The PDK used here is IHP SG13G2 with a modified .lib file: the timing, capacitance and power values were changed, while the .lef, .gds and wire RC files are unchanged. All results below are for the modified .lib, and differ from what the original PDK gives.

`src/rtl/cue_controller.sv`:
```
// Shot-input stage: shoot-key edge detect, frame-paced aim stepping and
// power charging, and the single-cycle shot strobe for the game controller.
module cue_controller #(
  parameter int ANGLE_STEPS       = 32,
  parameter int POWER_MAX         = 15,
  parameter int AIM_RATE_FRAMES   = 2,
  parameter int POWER_RATE_FRAMES = 4
) (
  input  logic                           clk,
  input  logic                           resetN,
  input  logic                           startOfFrame,
  input  logic                           keyShoot,
  input  logic                           keyLeft,
  input  logic                           keyRight,
  input  logic                           drawLine,
  output logic                           keyRisingEdge,
  output logic                           lineWriteEnable,
  output logic [$clog2(ANGLE_STEPS)-1:0] aimAngle,
  output logic [3:0]                     power,
  output logic [3:0]                     shotPower,
  output logic                           charging,
  output logic [2:0]                     dbg_state
);

  localparam int ANGLE_W = $clog2(ANGLE_STEPS);
  localparam logic [ANGLE_W-1:0] ANGLE_ONE  = ANGLE_W'(1);
  localparam logic [7:0]         AIM_LAST   = 8'(AIM_RATE_FRAMES - 1);
  localparam logic [7:0]         POWER_LAST = 8'(POWER_RATE_FRAMES - 1);
  localparam logic [3:0]         PMAX       = 4'(POWER_MAX);

  typedef enum logic [2:0] {
    S_IDLE   = 3'd0,
    S_AIM    = 3'd1,
    S_CHARGE = 3'd2,
    S_FIRE   = 3'd3,
    S_WAIT   = 3'd4
  } state_e;

  state_e               state_q, state_d;
  logic [7:0]           frame_cnt_q, frame_cnt_d;
  logic [ANGLE_W-1:0]   aim_q, aim_d;
  logic [3:0]           power_q, power_d;
  logic [3:0]           shot_power_q, shot_power_d;
  logic                 shoot_prev_q, shoot_prev_d;
  logic                 key_rise_q, key_rise_d;
  logic                 lwe_q, lwe_d;
  logic                 charging_q, charging_d;

  always_comb begin
    state_d      = state_q;
    frame_cnt_d  = frame_cnt_q;
    aim_d        = aim_q;
    power_d      = power_q;
    shot_power_d = shot_power_q;
    shoot_prev_d = keyShoot;
    key_rise_d   = keyShoot & ~shoot_prev_q;

    case (state_q)
      S_IDLE: begin
        frame_cnt_d = 8'd0;
        power_d     = 4'd0;
        if (drawLine) state_d = S_AIM;
      end
      S_AIM: begin
        if (!drawLine) begin
          state_d     = S_IDLE;
          frame_cnt_d = 8'd0;
        end else if (key_rise_q) begin
          state_d     = S_CHARGE;
          power_d     = 4'd1;
          frame_cnt_d = 8'd0;
        end else if (startOfFrame) begin
          if (frame_cnt_q == AIM_LAST) begin
            frame_cnt_d = 8'd0;
            if (keyLeft && !keyRight)      aim_d = aim_q - ANGLE_ONE;
            else if (keyRight && !keyLeft) aim_d = aim_q + ANGLE_ONE;
          end else begin
            frame_cnt_d = frame_cnt_q + 8'd1;
          end
        end
      end
      S_CHARGE: begin
        // A falling drawLine wins over a simultaneous release: no strobe.
        if (!drawLine) begin
          state_d     = S_IDLE;
          power_d     = 4'd0;
          frame_cnt_d = 8'd0;
        end else if (!keyShoot) begin
          state_d      = S_FIRE;
          shot_power_d = power_q;
          power_d      = 4'd0;
          frame_cnt_d  = 8'd0;
        end else if (startOfFrame) begin
          if (frame_cnt_q == POWER_LAST) begin
            frame_cnt_d = 8'd0;
            if (power_q < PMAX) power_d = power_q + 4'd1;
          end else begin
            frame_cnt_d = frame_cnt_q + 8'd1;
          end
        end
      end
      S_FIRE: begin
        state_d     = S_WAIT;
        frame_cnt_d = 8'd0;
      end
      S_WAIT: begin
        frame_cnt_d = 8'd0;
        if (!drawLine) state_d = S_IDLE;
      end
      default: begin
        state_d     = S_IDLE;
        frame_cnt_d = 8'd0;
      end
    endcase

    // Strobe and charging flag are registered copies of the next state.
    lwe_d      = (state_d == S_FIRE);
    charging_d = (state_d == S_CHARGE);
  end

  always_ff @(posedge clk or negedge resetN) begin
    if (!resetN) begin
      state_q      <= S_IDLE;
      frame_cnt_q  <= 8'd0;
      aim_q        <= '0;
      power_q      <= 4'd0;
      shot_power_q <= 4'd0;
      shoot_prev_q <= 1'b0;
      key_rise_q   <= 1'b0;
      lwe_q        <= 1'b0;
      charging_q   <= 1'b0;
    end else begin
      state_q      <= state_d;
      frame_cnt_q  <= frame_cnt_d;
      aim_q        <= aim_d;
      power_q      <= power_d;
      shot_power_q <= shot_power_d;
      shoot_prev_q <= shoot_prev_d;
      key_rise_q   <= key_rise_d;
      lwe_q        <= lwe_d;
      charging_q   <= charging_d;
    end
  end

  assign keyRisingEdge   = key_rise_q;
  assign lineWriteEnable = lwe_q;
  assign aimAngle        = aim_q;
  assign power           = power_q;
  assign shotPower       = shot_power_q;
  assign charging        = charging_q;
  assign dbg_state       = state_q;

endmodule

```
`config.mk`:
```
export PLATFORM = ihp-sg13g2
export DESIGN_NAME = cue_controller
export DESIGN_NICKNAME = d
export VERILOG_FILES = /design/src/rtl/cue_controller.sv
export SDC_FILE = /design/constraint.sdc
export NUM_CORES = 1
export LEC_CHECK = 0
export ABC_CLOCK_PERIOD_IN_PS = 4100
export BUFFER_PORTS_ARGS = -buffer_cell sg13g2_buf_2
export CORE_MARGIN = 20
export CORE_UTILIZATION = 40
export DETAILED_ROUTE_END_ITERATION = 16
export HOLD_SLACK_MARGIN = 0.08
export LIB_FILES = /design/modified/sg13g2_stdcell_typ_1p20V_25C.lib
export PLACE_DENSITY_LB_ADDON = 0.12
export SLEW_MARGIN = 5
export SYNTH_ARGS = -nofsm -noshare
export SYNTH_HDL_FRONTEND = slang
export SYNTH_SLANG_ARGS = --single-unit
export TNS_END_PERCENT = 30
```
`constraint.sdc`:
```
create_clock -name clk -period 4.1 [get_ports clk]
set_input_delay 1.23 -clock clk [delete_from_list [all_inputs] [get_ports clk]]
set_output_delay 1.23 -clock clk [all_outputs]
set_load 0.005 [all_outputs]
```
`ihp-sg13g2_excerpts/config.mk`:
```
# Some lines of ihp-sg13g2/config.mk
# A value set with ?= is a default, which the design's own settings replace.
export DONT_USE_CELLS += \
sg13g2_lgcp_1 \
sg13g2_sighold \
sg13g2_slgcp_1 \
sg13g2_dfrbp_2
export MIN_ROUTING_LAYER    ?= Metal2
export MAX_ROUTING_LAYER    ?= Metal5
```
`ihp-sg13g2_excerpts/tech.lef`:
```
# Some lines of ihp-sg13g2/lef/sg13g2_tech.lef
LAYER Metal1
  TYPE ROUTING ;
  DIRECTION HORIZONTAL ;
  PITCH 0.42 ;
  WIDTH 0.16 ;
END Metal1
LAYER Metal2
  TYPE ROUTING ;
  DIRECTION VERTICAL ;
  PITCH 0.48 ;
  WIDTH 0.20 ;
END Metal2
LAYER Metal3
  TYPE ROUTING ;
  DIRECTION HORIZONTAL ;
  PITCH 0.42 ;
  WIDTH 0.20 ;
END Metal3
LAYER Metal4
  TYPE ROUTING ;
  DIRECTION VERTICAL ;
  PITCH 0.48 ;
  WIDTH 0.20 ;
END Metal4
LAYER Metal5
  TYPE ROUTING ;
  DIRECTION HORIZONTAL ;
  PITCH 0.42 ;
  WIDTH 0.20 ;
END Metal5
# Some lines of ihp-sg13g2/lef/sg13g2_stdcell.lef
SITE CoreSite
  CLASS CORE ;
  SIZE 0.48 BY 3.78 ;
END CoreSite
```
`ihp-sg13g2_excerpts/setRC.tcl`:
```
# Some lines of ihp-sg13g2/setRC.tcl
# kohm/um and pF/um, for estimates until the routed wires are extracted.
set_layer_rc -layer Metal2 -resistance 2.53519E-03 -capacitance 1.69121E-04
set_layer_rc -layer Metal3 -resistance 1.54329E-03 -capacitance 1.82832E-04
set_layer_rc -layer Metal4 -resistance 6.31424E-04 -capacitance 1.66454E-04
set_layer_rc -layer Metal5 -resistance 6.84051E-04 -capacitance 8.57431E-05
set_wire_rc -signal -resistance 2.07259E-03 -capacitance 1.73072E-04
set_wire_rc -clock -resistance 2.48603E-03 -capacitance 1.44812E-04
```
`ihp-sg13g2_excerpts/modified/cells.lib`:
```
/* Modified .lib (not the original IHP SG13G2 values) */
/* Excerpt of the modified library that the flow read. It holds, for a selection of cell families,
   the type with the most instances after synthesis of the first run. It also covers part of the
   worst setup path after synthesis of the first run. Delay tables are given for some arcs of that
   path, cut to the rows and columns near its slews and loads. Where several tables fit an arc's
   edges, the slowest sets its delay; tables that set no delay on this path are left out. Further
   tables are examples, with their first few index points only. Other cells, attributes and tables
   are omitted. */
/* /design/modified/sg13g2_stdcell_typ_1p20V_25C.lib (modified) */
library (sg13g2_stdcell_typ_1p20V_25C) {
  delay_model : table_lookup;
  capacitive_load_unit (1,pf);
  leakage_power_unit : "1pW";
  time_unit : "1ns";
  voltage_unit : "1V";
  nom_voltage : 1.2;
  power_lut_template (POWER_7x7ds1) {
    variable_1 : input_transition_time;
    variable_2 : total_output_net_capacitance;
  }
  lu_table_template (TIMING_DELAY_7x7ds1) {
    variable_1 : input_net_transition;
    variable_2 : total_output_net_capacitance;
  }
  power_lut_template (passive_POWER_7x1ds1) {
    variable_1 : input_transition_time;
  }
  cell (sg13g2_a21oi_1) {
    area : 9.072;
    cell_leakage_power : 68.6862;
    pin (Y) {
      direction : "output";
      function : "!((A1*A2)+B1)";
      max_capacitance : 0.3;
    }
    pin (A1) {
      direction : "input";
      capacitance : 0.00259197;
    }
    pin (A2) {
      direction : "input";
      capacitance : 0.00262256;
    }
    pin (B1) {
      direction : "input";
      capacitance : 0.00247533;
    }
  }
  cell (sg13g2_a21oi_2) {
    area : 14.5152;
    pin (Y) {
      direction : "output";
      function : "!((A1*A2)+B1)";
      max_capacitance : 0.6;
      timing () {
        related_pin : "B1";
        timing_sense : negative_unate;
        timing_type : combinational;
        when : "(A1 * !A2)";
        cell_rise (TIMING_DELAY_7x7ds1) {
          index_1 ("0.3294, 0.6408");
          index_2 ("0.001, 0.0468");
          values ( \
            "0.184124, 0.553657", \
            "0.234771, 0.718532" \
          );
        }
      }
    }
    pin (A1) {
      direction : "input";
      capacitance : 0.00499921;
    }
    pin (A2) {
      direction : "input";
      capacitance : 0.00522904;
    }
    pin (B1) {
      direction : "input";
      capacitance : 0.00485049;
    }
  }
  cell (sg13g2_and2_1) {
    area : 9.072;
    cell_leakage_power : 114.216;
    pin (X) {
      direction : "output";
      function : "(A*B)";
      max_capacitance : 0.3;
      timing () {
        related_pin : "A";
        timing_sense : positive_unate;
        timing_type : combinational;
        cell_rise (TIMING_DELAY_7x7ds1) {
          index_1 ("0.174, 0.3294");
          index_2 ("0.001, 0.0234");
          values ( \
            "0.19975, 0.317626", \
            "0.249608, 0.372355" \
          );
        }
      }
    }
    pin (A) {
      direction : "input";
      capacitance : 0.00312735;
    }
    pin (B) {
      direction : "input";
      capacitance : 0.00311943;
    }
  }
  cell (sg13g2_buf_1) {
    area : 7.2576;
    cell_leakage_power : 92.6663;
    pin (X) {
      direction : "output";
      function : "A";
      max_capacitance : 0.3;
      timing () {
        related_pin : "A";
        timing_sense : positive_unate;
        timing_type : combinational;
        cell_rise (TIMING_DELAY_7x7ds1) {
          index_1 ("0.0186, 0.0966");
          index_2 ("0.001, 0.0234, 0.039");
          values ( \
            "0.0616291, 0.142991, 0.197025", \
            "0.102888, 0.185043, 0.239165" \
          );
        }
      }
    }
    pin (A) {
      direction : "input";
      capacitance : 0.0026708;
    }
  }
  cell (sg13g2_dfrbpq_1) {
    area : 48.9888;
    cell_leakage_power : 255.258;
    pin (Q) {
      direction : "output";
      function : "IQ";
      max_capacitance : 0.3;
      timing () {
        related_pin : "CLK";
        timing_sense : non_unate;
        timing_type : rising_edge;
        cell_rise (TIMING_DELAY_7x7ds1) {
          index_1 ("0.0186, 0.0966, 0.174");
          index_2 ("0.001, 0.0234, 0.039");
          values ( \
            "0.228216, 0.323472, 0.386713", \
            "0.283069, 0.379165, 0.442576", \
            "0.320546, 0.416465, 0.47986" \
          );
        }
      }
    }
    pin (CLK) {
      direction : "input";
      capacitance : 0.00254811;
      internal_power () {
        rise_power (passive_POWER_7x1ds1) {
          index_1 ("0.0186, 0.0966, 0.174");
          values ( \
            "0.015576, 0.0150313, 0.0150685" \
          );
        }
      }
    }
    pin (D) {
      direction : "input";
      capacitance : 0.00130605;
    }
    pin (RESET_B) {
      direction : "input";
      capacitance : 0.00467973;
    }
    ff (IQ,IQN) {
      clear : "RESET_B'";
      clocked_on : "CLK";
      next_state : "D";
    }
  }
  cell (sg13g2_inv_1) {
    area : 5.4432;
    cell_leakage_power : 51.6626;
    pin (Y) {
      direction : "output";
      function : "!(A)";
      max_capacitance : 0.3;
      timing () {
        related_pin : "A";
        timing_sense : negative_unate;
        timing_type : combinational;
        cell_rise (TIMING_DELAY_7x7ds1) {
          index_1 ("0.0186, 0.0966, 0.174");
          index_2 ("0.001, 0.0234, 0.039");
          values ( \
            "0.0220042, 0.0908397, 0.137107", \
            "0.0426217, 0.136296, 0.184406", \
            "0.0529215, 0.172302, 0.226024" \
          );
        }
      }
    }
    pin (A) {
      direction : "input";
      capacitance : 0.00352696;
    }
  }
  cell (sg13g2_mux2_1) {
    area : 18.144;
    cell_leakage_power : 201.998;
    pin (X) {
      direction : "output";
      function : "(!S*A0)+(S*A1)";
      max_capacitance : 0.3;
      timing () {
        related_pin : "A0";
        timing_sense : positive_unate;
        timing_type : combinational;
        cell_rise (TIMING_DELAY_7x7ds1) {
          index_1 ("0.0186, 0.0966");
          index_2 ("0.001, 0.0234, 0.039");
          values ( \
            "0.135307, 0.256255, 0.332279", \
            "0.196129, 0.317647, 0.393837" \
          );
        }
      }
    }
    pin (A0) {
      direction : "input";
      capacitance : 0.00280836;
    }
    pin (A1) {
      direction : "input";
      capacitance : 0.00291346;
    }
    pin (S) {
      direction : "input";
      capacitance : 0.00510081;
    }
  }
  cell (sg13g2_nand4_1) {
    area : 10.8864;
    cell_leakage_power : 70.5103;
    pin (Y) {
      direction : "output";
      function : "!(A*B*C*D)";
      max_capacitance : 0.3;
      timing () {
        related_pin : "C";
        timing_sense : negative_unate;
        timing_type : combinational;
        cell_fall (TIMING_DELAY_7x7ds1) {
          index_1 ("0.0186, 0.0966, 0.174");
          index_2 ("0.001, 0.0234, 0.039");
          values ( \
            "0.106906, 0.347104, 0.512488", \
            "0.141534, 0.387588, 0.553535", \
            "0.16573, 0.42278, 0.589664" \
          );
        }
      }
    }
    pin (A) {
      direction : "input";
      capacitance : 0.00341653;
    }
    pin (B) {
      direction : "input";
      capacitance : 0.0035823;
    }
    pin (C) {
      direction : "input";
      capacitance : 0.00360459;
    }
    pin (D) {
      direction : "input";
      capacitance : 0.00356921;
    }
  }
  cell (sg13g2_nor2_1) {
    area : 7.2576;
    cell_leakage_power : 38.974;
    pin (Y) {
      direction : "output";
      function : "!(A+B)";
      max_capacitance : 0.3;
      internal_power () {
        related_pin : "B";
        rise_power (POWER_7x7ds1) {
          index_1 ("0.0186, 0.0966");
          index_2 ("0.001, 0.0234");
          values ( \
            "0.00242614, 0.00287993", \
            "0.00233554, 0.00260482" \
          );
        }
      }
    }
    pin (A) {
      direction : "input";
      capacitance : 0.00377044;
    }
    pin (B) {
      direction : "input";
      capacitance : 0.00361963;
    }
  }
  cell (sg13g2_nor2b_1) {
    area : 9.072;
    pin (Y) {
      direction : "output";
      function : "!(A+!B_N)";
      max_capacitance : 0.3;
      timing () {
        related_pin : "B_N";
        timing_sense : positive_unate;
        timing_type : combinational;
        cell_rise (TIMING_DELAY_7x7ds1) {
          index_1 ("0.0186, 0.0966");
          index_2 ("0.001, 0.0234, 0.039");
          values ( \
            "0.120776, 0.341374, 0.49223", \
            "0.177121, 0.398135, 0.549454" \
          );
        }
      }
    }
    pin (A) {
      direction : "input";
      capacitance : 0.00362512;
    }
    pin (B_N) {
      direction : "input";
      capacitance : 0.00280975;
    }
  }
  cell (sg13g2_o21ai_1) {
    area : 9.072;
    cell_leakage_power : 98.7792;
    pin (Y) {
      direction : "output";
      function : "!((A1+A2)*B1)";
      max_capacitance : 0.3;
      timing () {
        related_pin : "A1";
        timing_sense : negative_unate;
        timing_type : combinational;
        cell_rise (TIMING_DELAY_7x7ds1) {
          index_1 ("0.0186, 0.0966, 0.174");
          index_2 ("0.001, 0.0234");
          values ( \
            "0.0975886, 0.326495", \
            "0.139209, 0.373807", \
            "0.166271, 0.414297" \
          );
        }
      }
    }
    pin (A1) {
      direction : "input";
      capacitance : 0.0034727;
    }
    pin (A2) {
      direction : "input";
      capacitance : 0.00344082;
    }
    pin (B1) {
      direction : "input";
      capacitance : 0.00330592;
    }
  }
  cell (sg13g2_or4_1) {
    area : 14.5152;
    cell_leakage_power : 110.457;
    pin (X) {
      direction : "output";
      function : "(A+B+C+D)";
      max_capacitance : 0.3;
      timing () {
        related_pin : "A";
        timing_sense : positive_unate;
        timing_type : combinational;
        cell_rise (TIMING_DELAY_7x7ds1) {
          index_1 ("0.0186, 0.0966");
          index_2 ("0.001, 0.0234");
          values ( \
            "0.0817355, 0.166001", \
            "0.133862, 0.217943" \
          );
        }
      }
    }
    pin (A) {
      direction : "input";
      capacitance : 0.00284664;
    }
    pin (B) {
      direction : "input";
      capacitance : 0.00274687;
    }
    pin (C) {
      direction : "input";
      capacitance : 0.00271083;
    }
    pin (D) {
      direction : "input";
      capacitance : 0.00262052;
    }
  }
  cell (sg13g2_xor2_1) {
    area : 14.5152;
    cell_leakage_power : 118.283;
    pin (X) {
      direction : "output";
      function : "(A^B)";
      max_capacitance : 0.3;
      timing () {
        related_pin : "B";
        timing_sense : positive_unate;
        timing_type : combinational;
        when : "!A";
        cell_rise (TIMING_DELAY_7x7ds1) {
          index_1 ("0.174, 0.3294, 0.6408");
          index_2 ("0.001, 0.0234, 0.039");
          values ( \
            "0.21797, 0.441529, 0.594765", \
            "0.271726, 0.495833, 0.649436", \
            "0.347356, 0.575894, 0.730105" \
          );
        }
      }
      internal_power () {
        related_pin : "B";
        rise_power (POWER_7x7ds1) {
          index_1 ("0.0186, 0.0966, 0.174");
          index_2 ("0.001, 0.0234, 0.039");
          values ( \
            "0.00697626, 0.00656519, 0.00635268", \
            "0.00629211, 0.0062376, 0.0061003", \
            "0.0061393, 0.00616009, 0.00605932" \
          );
        }
      }
    }
    pin (A) {
      direction : "input";
      capacitance : 0.0053431;
    }
    pin (B) {
      direction : "input";
      capacitance : 0.00477612;
    }
  }
}
```
# results with the modified .lib
Use of the excerpt's cells after synthesis of the first run

Instances and area:

| library cell     | number | total area (um^2) |
|---|---|---|
| dfrbpq_1         | 28     | 1371.7 |
| nor2_1           | 15     | 108.9 |
| xor2_1           | 8      | 116.1 |
| nand4_1          | 7      | 76.2 |
| and2_1           | 6      | 54.4 |
| inv_1            | 6      | 32.7 |
| mux2_1           | 5      | 90.7 |
| a21oi_1          | 5      | 45.4 |
| nor2b_1          | 5      | 45.4 |
| o21ai_1          | 3      | 27.2 |
| a21oi_2          | 2      | 29.0 |
| or4_1            | 2      | 29.0 |
| buf_1            | 2      | 14.5 |
| other types (12) | 32     | 339.1 |
| all cells        | 126    | 2380.3 |

Cell delays on the worst setup path before layout of the first run

OpenSTA, ideal clock, no wires.

Kind: input to register
Arrival at the input port: 1.2300 ns

Arc by arc:

| library cell | pins     | edge in and out | input slew (ns) | load capacitance (pF) | cell delay (ns) |
|---|---|---|---|---|---|
| nor2b_1      | B_N -> Y | rise -> rise    | 0.0000          | 0.0137                | 0.2323 |
| and2_1       | A -> X   | rise -> rise    | 0.2389          | 0.0037                | 0.2352 |
| nand4_1      | C -> Y   | rise -> fall    | 0.0619          | 0.0218                | 0.3520 |
| a21oi_2      | B1 -> Y  | fall -> rise    | 0.3854          | 0.0048                | 0.2260 |
| xor2_1       | B -> X   | rise -> rise    | 0.1782          | 0.0013                | 0.2224 |

Data arrival time: 2.4979 ns
Required time: 3.9022 ns
Path slack: 1.4042 ns

# results with the modified .lib
==> flow_metrics.env, run 1 <==
export IMPL_io_buffers=25
export IMPL_grt_pass1_vias=1008
export IMPL_powerDensity_nw_per_um2=252
export IMPL_synth_main_ff_cell="dfrbpq_1"
export IMPL_fin_tns_setup_ns=0
export IMPL_worstHoldPathType="reg2reg"
export IMPL_vias=975
export IMPL_ys_top_cells_by_area="dfrbpq_1 58%, xor2_1 4.9%, nor2_1 4.6%"
export IMPL_routed_wl_mm=3.74
export IMPL_grt_pass1_wl_mm=6.08
export IMPL_fin_area_um2=2700
export IMPL_cts_buffers=5
export IMPL_arrival_ns=2.83
export IMPL_layout_cells_non_filler=159
export IMPL_area_growth_pct=13.5
export IMPL_nets=168
export IMPL_yosysMostFrequentCell="dfrbpq_1"
export IMPL_netlist_area_um2=2380
export IMPL_cp_top_family="simple AND/OR/NAND/NOR gates"
export IMPL_yosysTopAreaCellShare_pct=57.6
export IMPL_drv_fanout=0
export IMPL_syn_avg_cell_area_um2=18.9
export IMPL_antenna_found_initial=0
export IMPL_grt_usage_pct=3.98
export IMPL_synth_area_leader_cell="dfrbpq_1"
export IMPL_fmax_ghz=0.358
export IMPL_worstPathMaxFanout=5
export IMPL_slew_viol_final=0
export IMPL_multi_input_area_um2=962
export IMPL_place_hpwl_mm=2.87
export IMPL_holdBufCountCts=0
export IMPL_slowest_stage="nand4_1"
export IMPL_clock_latency_ns=0.25
export IMPL_synthTopCellsByCount="28 x dfrbpq_1, 15 x nor2_1, 8 x xor2_1"
export IMPL_period_minus_slack_ns=2.79
export IMPL_clk_root_buffer_cell="buf_4"
export IMPL_core_area_um2=5520
export IMPL_min_period_over_period_pct=68.1
export IMPL_start_kind="input pin"
export IMPL_dp_cells=154
export IMPL_clock_path_buffers=2
export IMPL_boundaryPins=26
export IMPL_crit_type="in2reg"
export IMPL_postCtsSetupRepairBufs=0
export IMPL_worstMarginPinSlew_ns=0.465
export IMPL_setup_viol=0
export IMPL_wl_per_cell_um=23.5
export IMPL_die_height_um=117
export IMPL_status="finished, final reports clean"
export IMPL_required_ns=4.14
export IMPL_synth_cell_type_count=25
export IMPL_drive_above_1_share_pct=21.4
export IMPL_cts_tree="built"
export IMPL_ant_nets=0
export IMPL_finalHoldViolCount=0
export IMPL_rows=19
export IMPL_die_x_um=117
export IMPL_post_cts_resize_count=0
export IMPL_die_area_um2=13700
export IMPL_ff_latch_area_um2=1370
export IMPL_p_leak_nw=90.6
export IMPL_yosysSeqAreaShare_pct=57.6
export IMPL_grt_max_degree=9
export IMPL_overflow=0
export IMPL_n_tap_cell=0
export IMPL_htree_levels=2
export IMPL_drv_cap=0
export IMPL_clk_pin_slew_ns=0.06
export IMPL_critPathCaptureType="flop"
export IMPL_ir_drop_uv=1360
export IMPL_post_dp_cell_area_um2=2630
export IMPL_fillerInstances=321
export IMPL_crit_chain="buf_2, nor2b_1, and2_1, nand4_1, nor2_1, xor2_1"
export IMPL_start_util_pct=43.2
export IMPL_syn_instance_count=126
export IMPL_firstDrtPassIters=4
export IMPL_gp_congestion=0.492
export IMPL_cts_sinks=28
export IMPL_rsz0062_at_grt="no"
export IMPL_synth_nets=133
export IMPL_yosys_warnings=1
export IMPL_critPathMaxStageDelay_ns=0.43
export IMPL_drt_iter0_markers=57
export IMPL_hold_slack_ns=0.373
export IMPL_via_per_inst=6.13
export IMPL_ys_seq_elements=28
export IMPL_relSlewSlack_pct=81.5
export IMPL_critPathBufInv=1
export IMPL_drc=0
export IMPL_finClkSkew_ns=0.00369
export IMPL_antennaDiodeCount=0
-- metal layers --
metal | vias to the layer above | share of wire (%) | global-route usage [%] | wire (µm)
Metal1 | 526 | - | - | -
Metal2 | 441 | 57 | 10.5 | 2110
Metal3 | 8 | 43 | 5.98 | 1600
Metal4 | 0 | 0.64 | 0 | 24
Metal5 | - | 0 | 0 | 0
-- final timing paths --
path / to / depth (start not counted) / slack, ns / from
setup / recovery: aimAngle[1]$_DFFE_PN0P_ / 6 / 1.31 / drawLine
hold / removal: keyRisingEdge$_DFF_PN0_ / 1 / 0.37 / shoot_prev_q$_DFF_PN0_
setup reg to reg: aimAngle[1]$_DFFE_PN0P_ / 5 / 1.97 / frame_cnt_q[5]$_DFFE_PN0P_
hold reg to reg: keyRisingEdge$_DFF_PN0_ / 1 / 0.37 / shoot_prev_q$_DFF_PN0_
max in group asynchronous: lineWriteEnable$_DFF_PN0_ / 3 / 2.09 / resetN
min in group asynchronous: frame_cnt_q[3]$_DFFE_PN0P_ / 1 / 1.30 / resetN
-- cells in the final DEF, fill, tap and decap left out, drive strengths merged --
cell    synthesis  routed
a22oi           4       4
and2            6       6
nand4           7       7
mux2            5       5
or4             2       2
nor4            1       1
inv             6       6
xnor2           5       5
and4            1       1
o21ai           3       3
nand2           7       7
nor2           15      15
buf             2      35
nor2b           5       5
dfrbpq         28      28
nor3            4       4
or2             1       1
nand3           4       4
a21oi           7       7
and3            2       2
xor2            8       8
or3             1       1
nand2b          2       2
-- per-stage QoR --
stage / worst slack [ns] / util (%) / power (mW)
global route: 1.19 / 49.0 / 0.697
CTS: 1.32 / 49.0 / 0.685
finish: 1.31 / 49.0 / 0.680
floorplan: 1.40 / - / 0.569
detailed placement: 1.02 / 47.7 / 0.589
global placement: 1.09 / 47.7 / 0.588
-- cells by family after synthesis --
kind of cell | count (synthesis) | share of synthesized area [%]
simple gates | 58 | 22.6
flops | 28 | 57.6
compound gates | 14 | 6.09
xor+xnor | 13 | 7.93
buf+inv | 8 | 1.98
mux | 5 | 3.81
-- sequential cells by signal (all words and copies together), names as in the netlist --
| register | count |
|---|---|
| frame_cnt_q | 8 |
| aimAngle | 5 |
| shoot_prev_q | 1 |
| power | 4 |
| dbg_state | 3 |
| charging | 1 |
| lineWriteEnable | 1 |
| shotPower | 4 |
| keyRisingEdge | 1 |
-- power by group --
part	internal, mW	total (mW)	switching, mW
clock	0.0486	0.101	0.0528
combinational	0.0168	0.0342	0.0174
sequential	0.536	0.545	0.00837
total	0.602	0.680	0.0786
-- final cells by class --
cell class / count / area share, %
Inverter: 6 / 1.21
Sequential cell: 28 / 50.8
Clock buffer: 5 / 2.69
Multi-Input combinational cell: 90 / 35.6
Timing Repair Buffer: 30 / 9.74
No activity file was read; power rests on OpenSTA's default activity.
==> inputs of run 2 (changes only) <==
ABC_AREA = 1   (was not set)
ABC_CLOCK_PERIOD_IN_PS = 2700   (was 4100)
clock period = 2.7 ns   (was 4.1 ns; I/O delays follow)
# results with the modified .lib
==> run 2 against run 1 <==
  * Non-clock buffer count did not move
  * Clock power rose by 52%
  * Die area rose by 10%
  * Sequential cell count did not move
  * Synthesized area rose by 16%
  * Routed wire length rose by 22%
  * Clock skew fell by 0.00085 ns
  * Core utilization fell by 1.8 points
  * Combinational power rose to 5.4 times the previous value
  * Largest power group unchanged
==> flow_metrics.env, run 2 <==
export IMPL_status="finished, final reports clean"
export IMPL_boundaryPins=26
export IMPL_grt_pass1_vias=1293
export IMPL_htree_levels=2
export IMPL_rows=21
export IMPL_netlist_area_um2=2760
export IMPL_post_cts_resize_count=0
export IMPL_slew_viol_final=0
export IMPL_ant_nets=0
export IMPL_wl_per_cell_um=20.3
export IMPL_gp_congestion=0.512
export IMPL_die_area_um2=15100
export IMPL_relSlewSlack_pct=82.1
export IMPL_vias=1258
export IMPL_antenna_found_initial=0
export IMPL_yosysTopAreaCellShare_pct=49.8
export IMPL_drc=0
export IMPL_drv_fanout=0
export IMPL_drive_above_1_share_pct=18.7
export IMPL_metal3_length_mm=2.05
export IMPL_finClkSkew_ns=0.00284
export IMPL_yosys_warnings=1
export IMPL_worstMarginPinSlew_ns=0.450
export IMPL_post_dp_cell_area_um2=3020
export IMPL_mostFrequentLayoutCells="43 x nand2_1, 34 x inv_1, 28 x dfrbpq_1, 26 x buf_2, 23 x nand3_1"
export IMPL_start_util_pct=42.1
export IMPL_drt_iter0_markers=45
export IMPL_layout_commonest_cell="nand2_1"
export IMPL_regMostFlops="frame_cnt_q"
export IMPL_synth_area_leader_cell="dfrbpq_1"
export IMPL_period_minus_slack_ns=2.07
export IMPL_finalHoldViolCount=0
export IMPL_multi_input_area_um2=1160
export IMPL_nets=234
export IMPL_holdBufCountCts=0
export IMPL_critPathCaptureType="flop"
export IMPL_cts_buffers=5
export IMPL_ys_seq_elements=28
export IMPL_clk_pin_slew_ns=0.06
export IMPL_drv_cap=0
export IMPL_cts_tree="built"
export IMPL_area_growth_pct=12.2
export IMPL_synth_cell_type_count=20
export IMPL_grt_max_degree=9
export IMPL_antennaDiodeCount=0
export IMPL_grt_pass1_wl_mm=7.73
export IMPL_metal4_length_um=43
export IMPL_worstHoldPathType="reg2reg"
export IMPL_fin_area_um2=3090
export IMPL_crit_type="in2reg"
export IMPL_die_height_um=123
export IMPL_worstPathMaxFanout=7
export IMPL_overflow=0
export IMPL_rsz0062_at_grt="no"
export IMPL_clk_root_buffer_cell="buf_4"
export IMPL_fillerInstances=404
export IMPL_postCtsSetupRepairBufs=0
export IMPL_cts_sinks=28
export IMPL_fin_tns_setup_ns=0
export IMPL_yosysMostFrequentCell="nand2_1"
export IMPL_syn_avg_cell_area_um2=14.5
export IMPL_ir_drop_uv=8200
export IMPL_synth_main_ff_cell="dfrbpq_1"
export IMPL_synth_nets=197
export IMPL_clock_latency_ns=0.25
export IMPL_min_period_over_period_pct=76.8
export IMPL_start_kind="input pin"
export IMPL_die_x_um=123
export IMPL_powerDensity_nw_per_um2=401
export IMPL_fmax_ghz=0.482
export IMPL_wl_metal2_mm=2.47
export IMPL_routed_wl_mm=4.57
export IMPL_grt_usage_pct=4.41
export IMPL_ys_top_cells_by_area="dfrbpq_1 50%, nand2_1 11%, nand3_1 7.6%"
export IMPL_io_buffers=25
export IMPL_synthTopCellsByCount="43 x nand2_1, 34 x inv_1, 28 x dfrbpq_1"
export IMPL_clock_path_buffers=2
export IMPL_ff_latch_area_um2=1370
export IMPL_n_tap_cell=0
export IMPL_syn_instance_count=190
export IMPL_setup_viol=0
export IMPL_largest_reg_flops=8
export IMPL_place_hpwl_mm=3.62
export IMPL_firstDrtPassIters=6
export IMPL_via_per_inst=5.59
export IMPL_p_leak_nw=111
export IMPL_arrival_ns=2.14
export IMPL_ff2ff_setup_slack_ns=0.72
export IMPL_core_area_um2=6550
export IMPL_required_ns=2.76
export IMPL_yosysSeqAreaShare_pct=49.8
[run 2: layer usage]
| layer | global-route usage (%) | part of all wire (%) |
|---|---|---|
| Metal2 | 11.2 | 54 |
| Metal4 | 0 | 0.94 |
| Metal5 | 0 | 0 |
| Metal3 | 6.95 | 45 |
[run 2: cell families (layout without fill, tap and decap cells)]
group | after synthesis | in the layout | share of synthesized area (%)
simple gates | 98 | 98 | 30.4
compound gates | 13 | 13 | 4.41
buf+inv | 38 | 73 | 8.29
mux | 2 | 2 | 1.32
flops | 28 | 28 | 49.8
xor+xnor | 11 | 11 | 5.79
[run 2: power by group]
part	internal (mW)	switching [mW]	total, mW
Clock	0.0738	0.0804	0.154
Sequential	0.869	0.0315	0.901
Combinational	0.0740	0.112	0.186
Total	1.02	0.224	1.24
[run 2: worst max-delay path: stages]
cell and delay (ns):
buf_2 0.10, nand4_1 0.42, nor2_2 0.30, nand2_2 0.25, xnor2_1 0.24
[run 2: path summary, 6_finish.rpt]
kind | startpoint | end | cells after the start
max | drawLine | aimAngle[0]$_DFFE_PN0P_ | 5
min | shoot_prev_q$_DFF_PN0_ | keyRisingEdge$_DFF_PN0_ | 2
min reg2reg | shoot_prev_q$_DFF_PN0_ | keyRisingEdge$_DFF_PN0_ | 2
max in group asynchronous | resetN | dbg_state[1]$_DFF_PN0_ | 3
max reg2reg | dbg_state[1]$_DFF_PN0_ | aimAngle[0]$_DFFE_PN0P_ | 7
min in group asynchronous | resetN | frame_cnt_q[4]$_DFFE_PN0P_ | 1
[run 2: stage by stage]
stage | power (mW) | worst slack (ns) | instances | hold slack, ns | utilization (%)
after detailed placement | 1.10 | 0.340 | 220 | 0.404 | 46.1
final | 1.24 | 0.626 | 225 | 0.423 | 47.2
after CTS | 1.25 | 0.626 | 225 | 0.428 | 47.2
after global routing | 1.29 | 0.456 | 225 | 0.454 | 47.2
after floorplan | 1.03 | 0.576 | 190 | 0.393 | -
after global placement | 1.10 | 0.378 | 220 | 0.400 | 46.1
[run 2: area by class of cell]
| cell class | count | area share (%) |
|---|---|---|
| inverters | 38 | 7.39 |
| flip-flops and latches | 28 | 44.3 |
| repair buffers | 30 | 8.56 |
| clock buffers | 5 | 2.35 |
| multi-input cells | 124 | 37.4 |
==> inputs of run 3 (changes only) <==
ABC_AREA = 0   (was 1)
ABC_CLOCK_PERIOD_IN_PS = 1750   (was 2700)
clock period = 1.75 ns   (was 2.7 ns; I/O delays follow)
# results with the modified .lib
==> run 3 against run 2 <==
  * The run now ends with negative setup slack unresolved
  * Worst setup slack got worse by 0.65 ns
  * Final cell count fell by 14%
  * Largest cell class unchanged
  * Largest power group unchanged
  * Critical path depth rose by 1
==> flow_metrics.env, run 3 (synthesized netlist as in run 1, its figures left out) <==
export IMPL_io_buffers=25
export IMPL_start_util_pct=43.2
export IMPL_rows=19
export IMPL_min_period_over_period_pct=102
export IMPL_worstPathMaxFanout=5
export IMPL_worstMarginPinSlew_ns=0.296
export IMPL_drc=0
export IMPL_largest_reg_flops=8
export IMPL_finalHoldViolCount=0
export IMPL_antenna_found_initial=0
export IMPL_drv_cap=0
export IMPL_p_sw_share_pct=11.8
export IMPL_area_growth_pct=26.1
export IMPL_holdBufCountCts=0
export IMPL_powerDensity_nw_per_um2=537
export IMPL_drv_fanout=0
export IMPL_gp_congestion=0.491
export IMPL_p_int_mw=1.42
export IMPL_vias=1078
export IMPL_fin_ws_ns=-0.0286
export IMPL_ir_drop_uv=3900
export IMPL_layout_commonest_cell="buf_1"
export IMPL_clock_path_buffers=2
export IMPL_p_seq_share_pct=79.1
export IMPL_status="complete, but fails checks"
export IMPL_period_minus_slack_ns=1.78
export IMPL_metal4_length_um=93
export IMPL_crit_chain="or4_1, nor3_2, nand4_1, buf_4, a21oi_2, xor2_1"
export IMPL_cp_top_family="simple AND/OR/NAND/NOR gates"
export IMPL_start_kind="flop"
export IMPL_crit_type="reg2reg"
export IMPL_reg2reg_depth=6
export IMPL_firstDrtPassIters=4
export IMPL_relSlewSlack_pct=88.2
export IMPL_routed_wl_mm=4.15
export IMPL_rsz0062_at_grt="yes"
export IMPL_wl_metal2_mm=2.36
export IMPL_n_tap_cell=0
export IMPL_critPathMaxStageDelay_ns=0.28
export IMPL_mostFrequentLayoutCells="35 x buf_1, 28 x buf_2, 25 x dfrbpq_1, 13 x nor2_1, 8 x xor2_1"
export IMPL_drt_iter0_markers=60
export IMPL_pwr_share_comb_pct=6.2
export IMPL_arrival_ns=1.84
export IMPL_required_ns=1.81
export IMPL_finClkSkew_ns=0.00234
export IMPL_die_area_um2=13700
export IMPL_setup_viol=1
export IMPL_overflow=0
export IMPL_clock_latency_ns=0.25
export IMPL_power_frac_clock_pct=14.7
export IMPL_via_per_inst=5.56
export IMPL_boundaryPins=26
export IMPL_critical_path_depth=6
export IMPL_slowest_stage="dfrbpq_2"
export IMPL_slew_viol_final=0
export IMPL_regMostFlops="frame_cnt_q"
export IMPL_drive_above_1_share_pct=25.3
export IMPL_cts_buffers=5
export IMPL_preCtsSetupSlack_ns=-0.207
export IMPL_wl_per_cell_um=21.4
export IMPL_grt_max_degree=9
export IMPL_antennaDiodeCount=0
export IMPL_place_hpwl_mm=3.19
export IMPL_core_area_um2=5520
export IMPL_htree_levels=2
export IMPL_whs_path_depth=1
export IMPL_ant_nets=0
export IMPL_critPathCaptureType="flop"
export IMPL_p_leak_nw=85.1
export IMPL_clk_root_buffer_cell="buf_4"
export IMPL_metal3_length_mm=1.70
export IMPL_grt_usage_pct=4.40
export IMPL_cts_tree="built"
export IMPL_worstHoldPathType="reg2reg"
export IMPL_die_x_um=117
export IMPL_grt_pass1_vias=1114
export IMPL_clk_pin_slew_ns=0.06
export IMPL_p_switching_uw=191
export IMPL_cts_sinks=28
export IMPL_critPathBufInv=1
export IMPL_fmax_ghz=0.562
export IMPL_grt_pass1_wl_mm=6.79
export IMPL_nets=203
export IMPL_violations="negative setup slack"
export IMPL_hold_slack_ns=0.380
export IMPL_die_height_um=117
## run 3: cell types whose count changed in the layout (fill, tap and decap cells not counted), sizes merged, moves of 4 or more
| cell | before | now |
|---|---|---|
| o21ai | 9 | 3 |
| nand2 | 48 | 7 |
| inv | 38 | 6 |
| nand3 | 23 | 4 |
| nor2 | 6 | 15 |
| xor2 | 3 | 8 |
| and2 | 0 | 6 |
| buf | 35 | 70 |
| a22oi | 0 | 4 |
| a21oi | 3 | 7 |
| nand2b | 8 | 2 |
## run 3: timing repair
action | 4_1_cts | 5_1_grt
pin swaps | 4 | 8
gates resized for setup | 1 | 8
setup buffers | 2 | 2
endpoints found under the setup margin | 3 | 17
## run 3: per-stage QoR
stage	setup TNS [ns]	cell area (µm²)	power, mW	std cells	util, %
CTS	-0.0258	2970	1.62	192	53.8
detailed placement	-2.28	2880	1.39	185	52.2
finish	-0.0286	3000	1.61	194	54.4
global placement	-1.93	2880	1.39	185	52.2
global route	-0.644	3000	1.65	194	54.4
floorplan	-1.40	2380	1.33	126	-
## run 3: per-layer routing
layer | GRT usage (%) | vias up | share of wire (%)
Metal1 | - | 595 | -
Metal2 | 11.6 | 467 | 57
Metal3 | 6.62 | 16 | 41
Metal4 | 0 | 0 | 2.2
Metal5 | 0 | - | 0
## run 3: power by group through the flow
stage | sequential, mW | combinational (mW) | clock (mW)
after floorplan | 1.30 | 0.0380 | 0
after global placement | 1.29 | 0.0966 | 0
after detailed placement | 1.30 | 0.0978 | 0
after CTS | 1.27 | 0.0991 | 0.246
after global routing | 1.28 | 0.111 | 0.264
final | 1.28 | 0.0998 | 0.238
## run 3: worst paths after layout
path	from	to	slack, ns
worst max register to register	frame_cnt_q[7]$_DFFE_PN0P_	aimAngle[3]$_DFFE_PN0P_	-0.03
max in group asynchronous	resetN	power[0]$_DFFE_PN0P_	0.75
worst max-delay path	frame_cnt_q[7]$_DFFE_PN0P_	aimAngle[3]$_DFFE_PN0P_	-0.03
worst min-delay path	shoot_prev_q$_DFF_PN0_	keyRisingEdge$_DFF_PN0_	0.38
min in group asynchronous	resetN	frame_cnt_q[7]$_DFFE_PN0P_	0.62
worst min register to register	shoot_prev_q$_DFF_PN0_	keyRisingEdge$_DFF_PN0_	0.38
## run 3: area by class of cell
class / count / area [µm²]
Clock buffer: 5 / 72.6
Fill cell: 311 / 2510
Inverter: 6 / 32.7
Multi-Input combinational cell: 90 / 983
Sequential cell: 28 / 1380
Timing Repair Buffer: 65 / 537
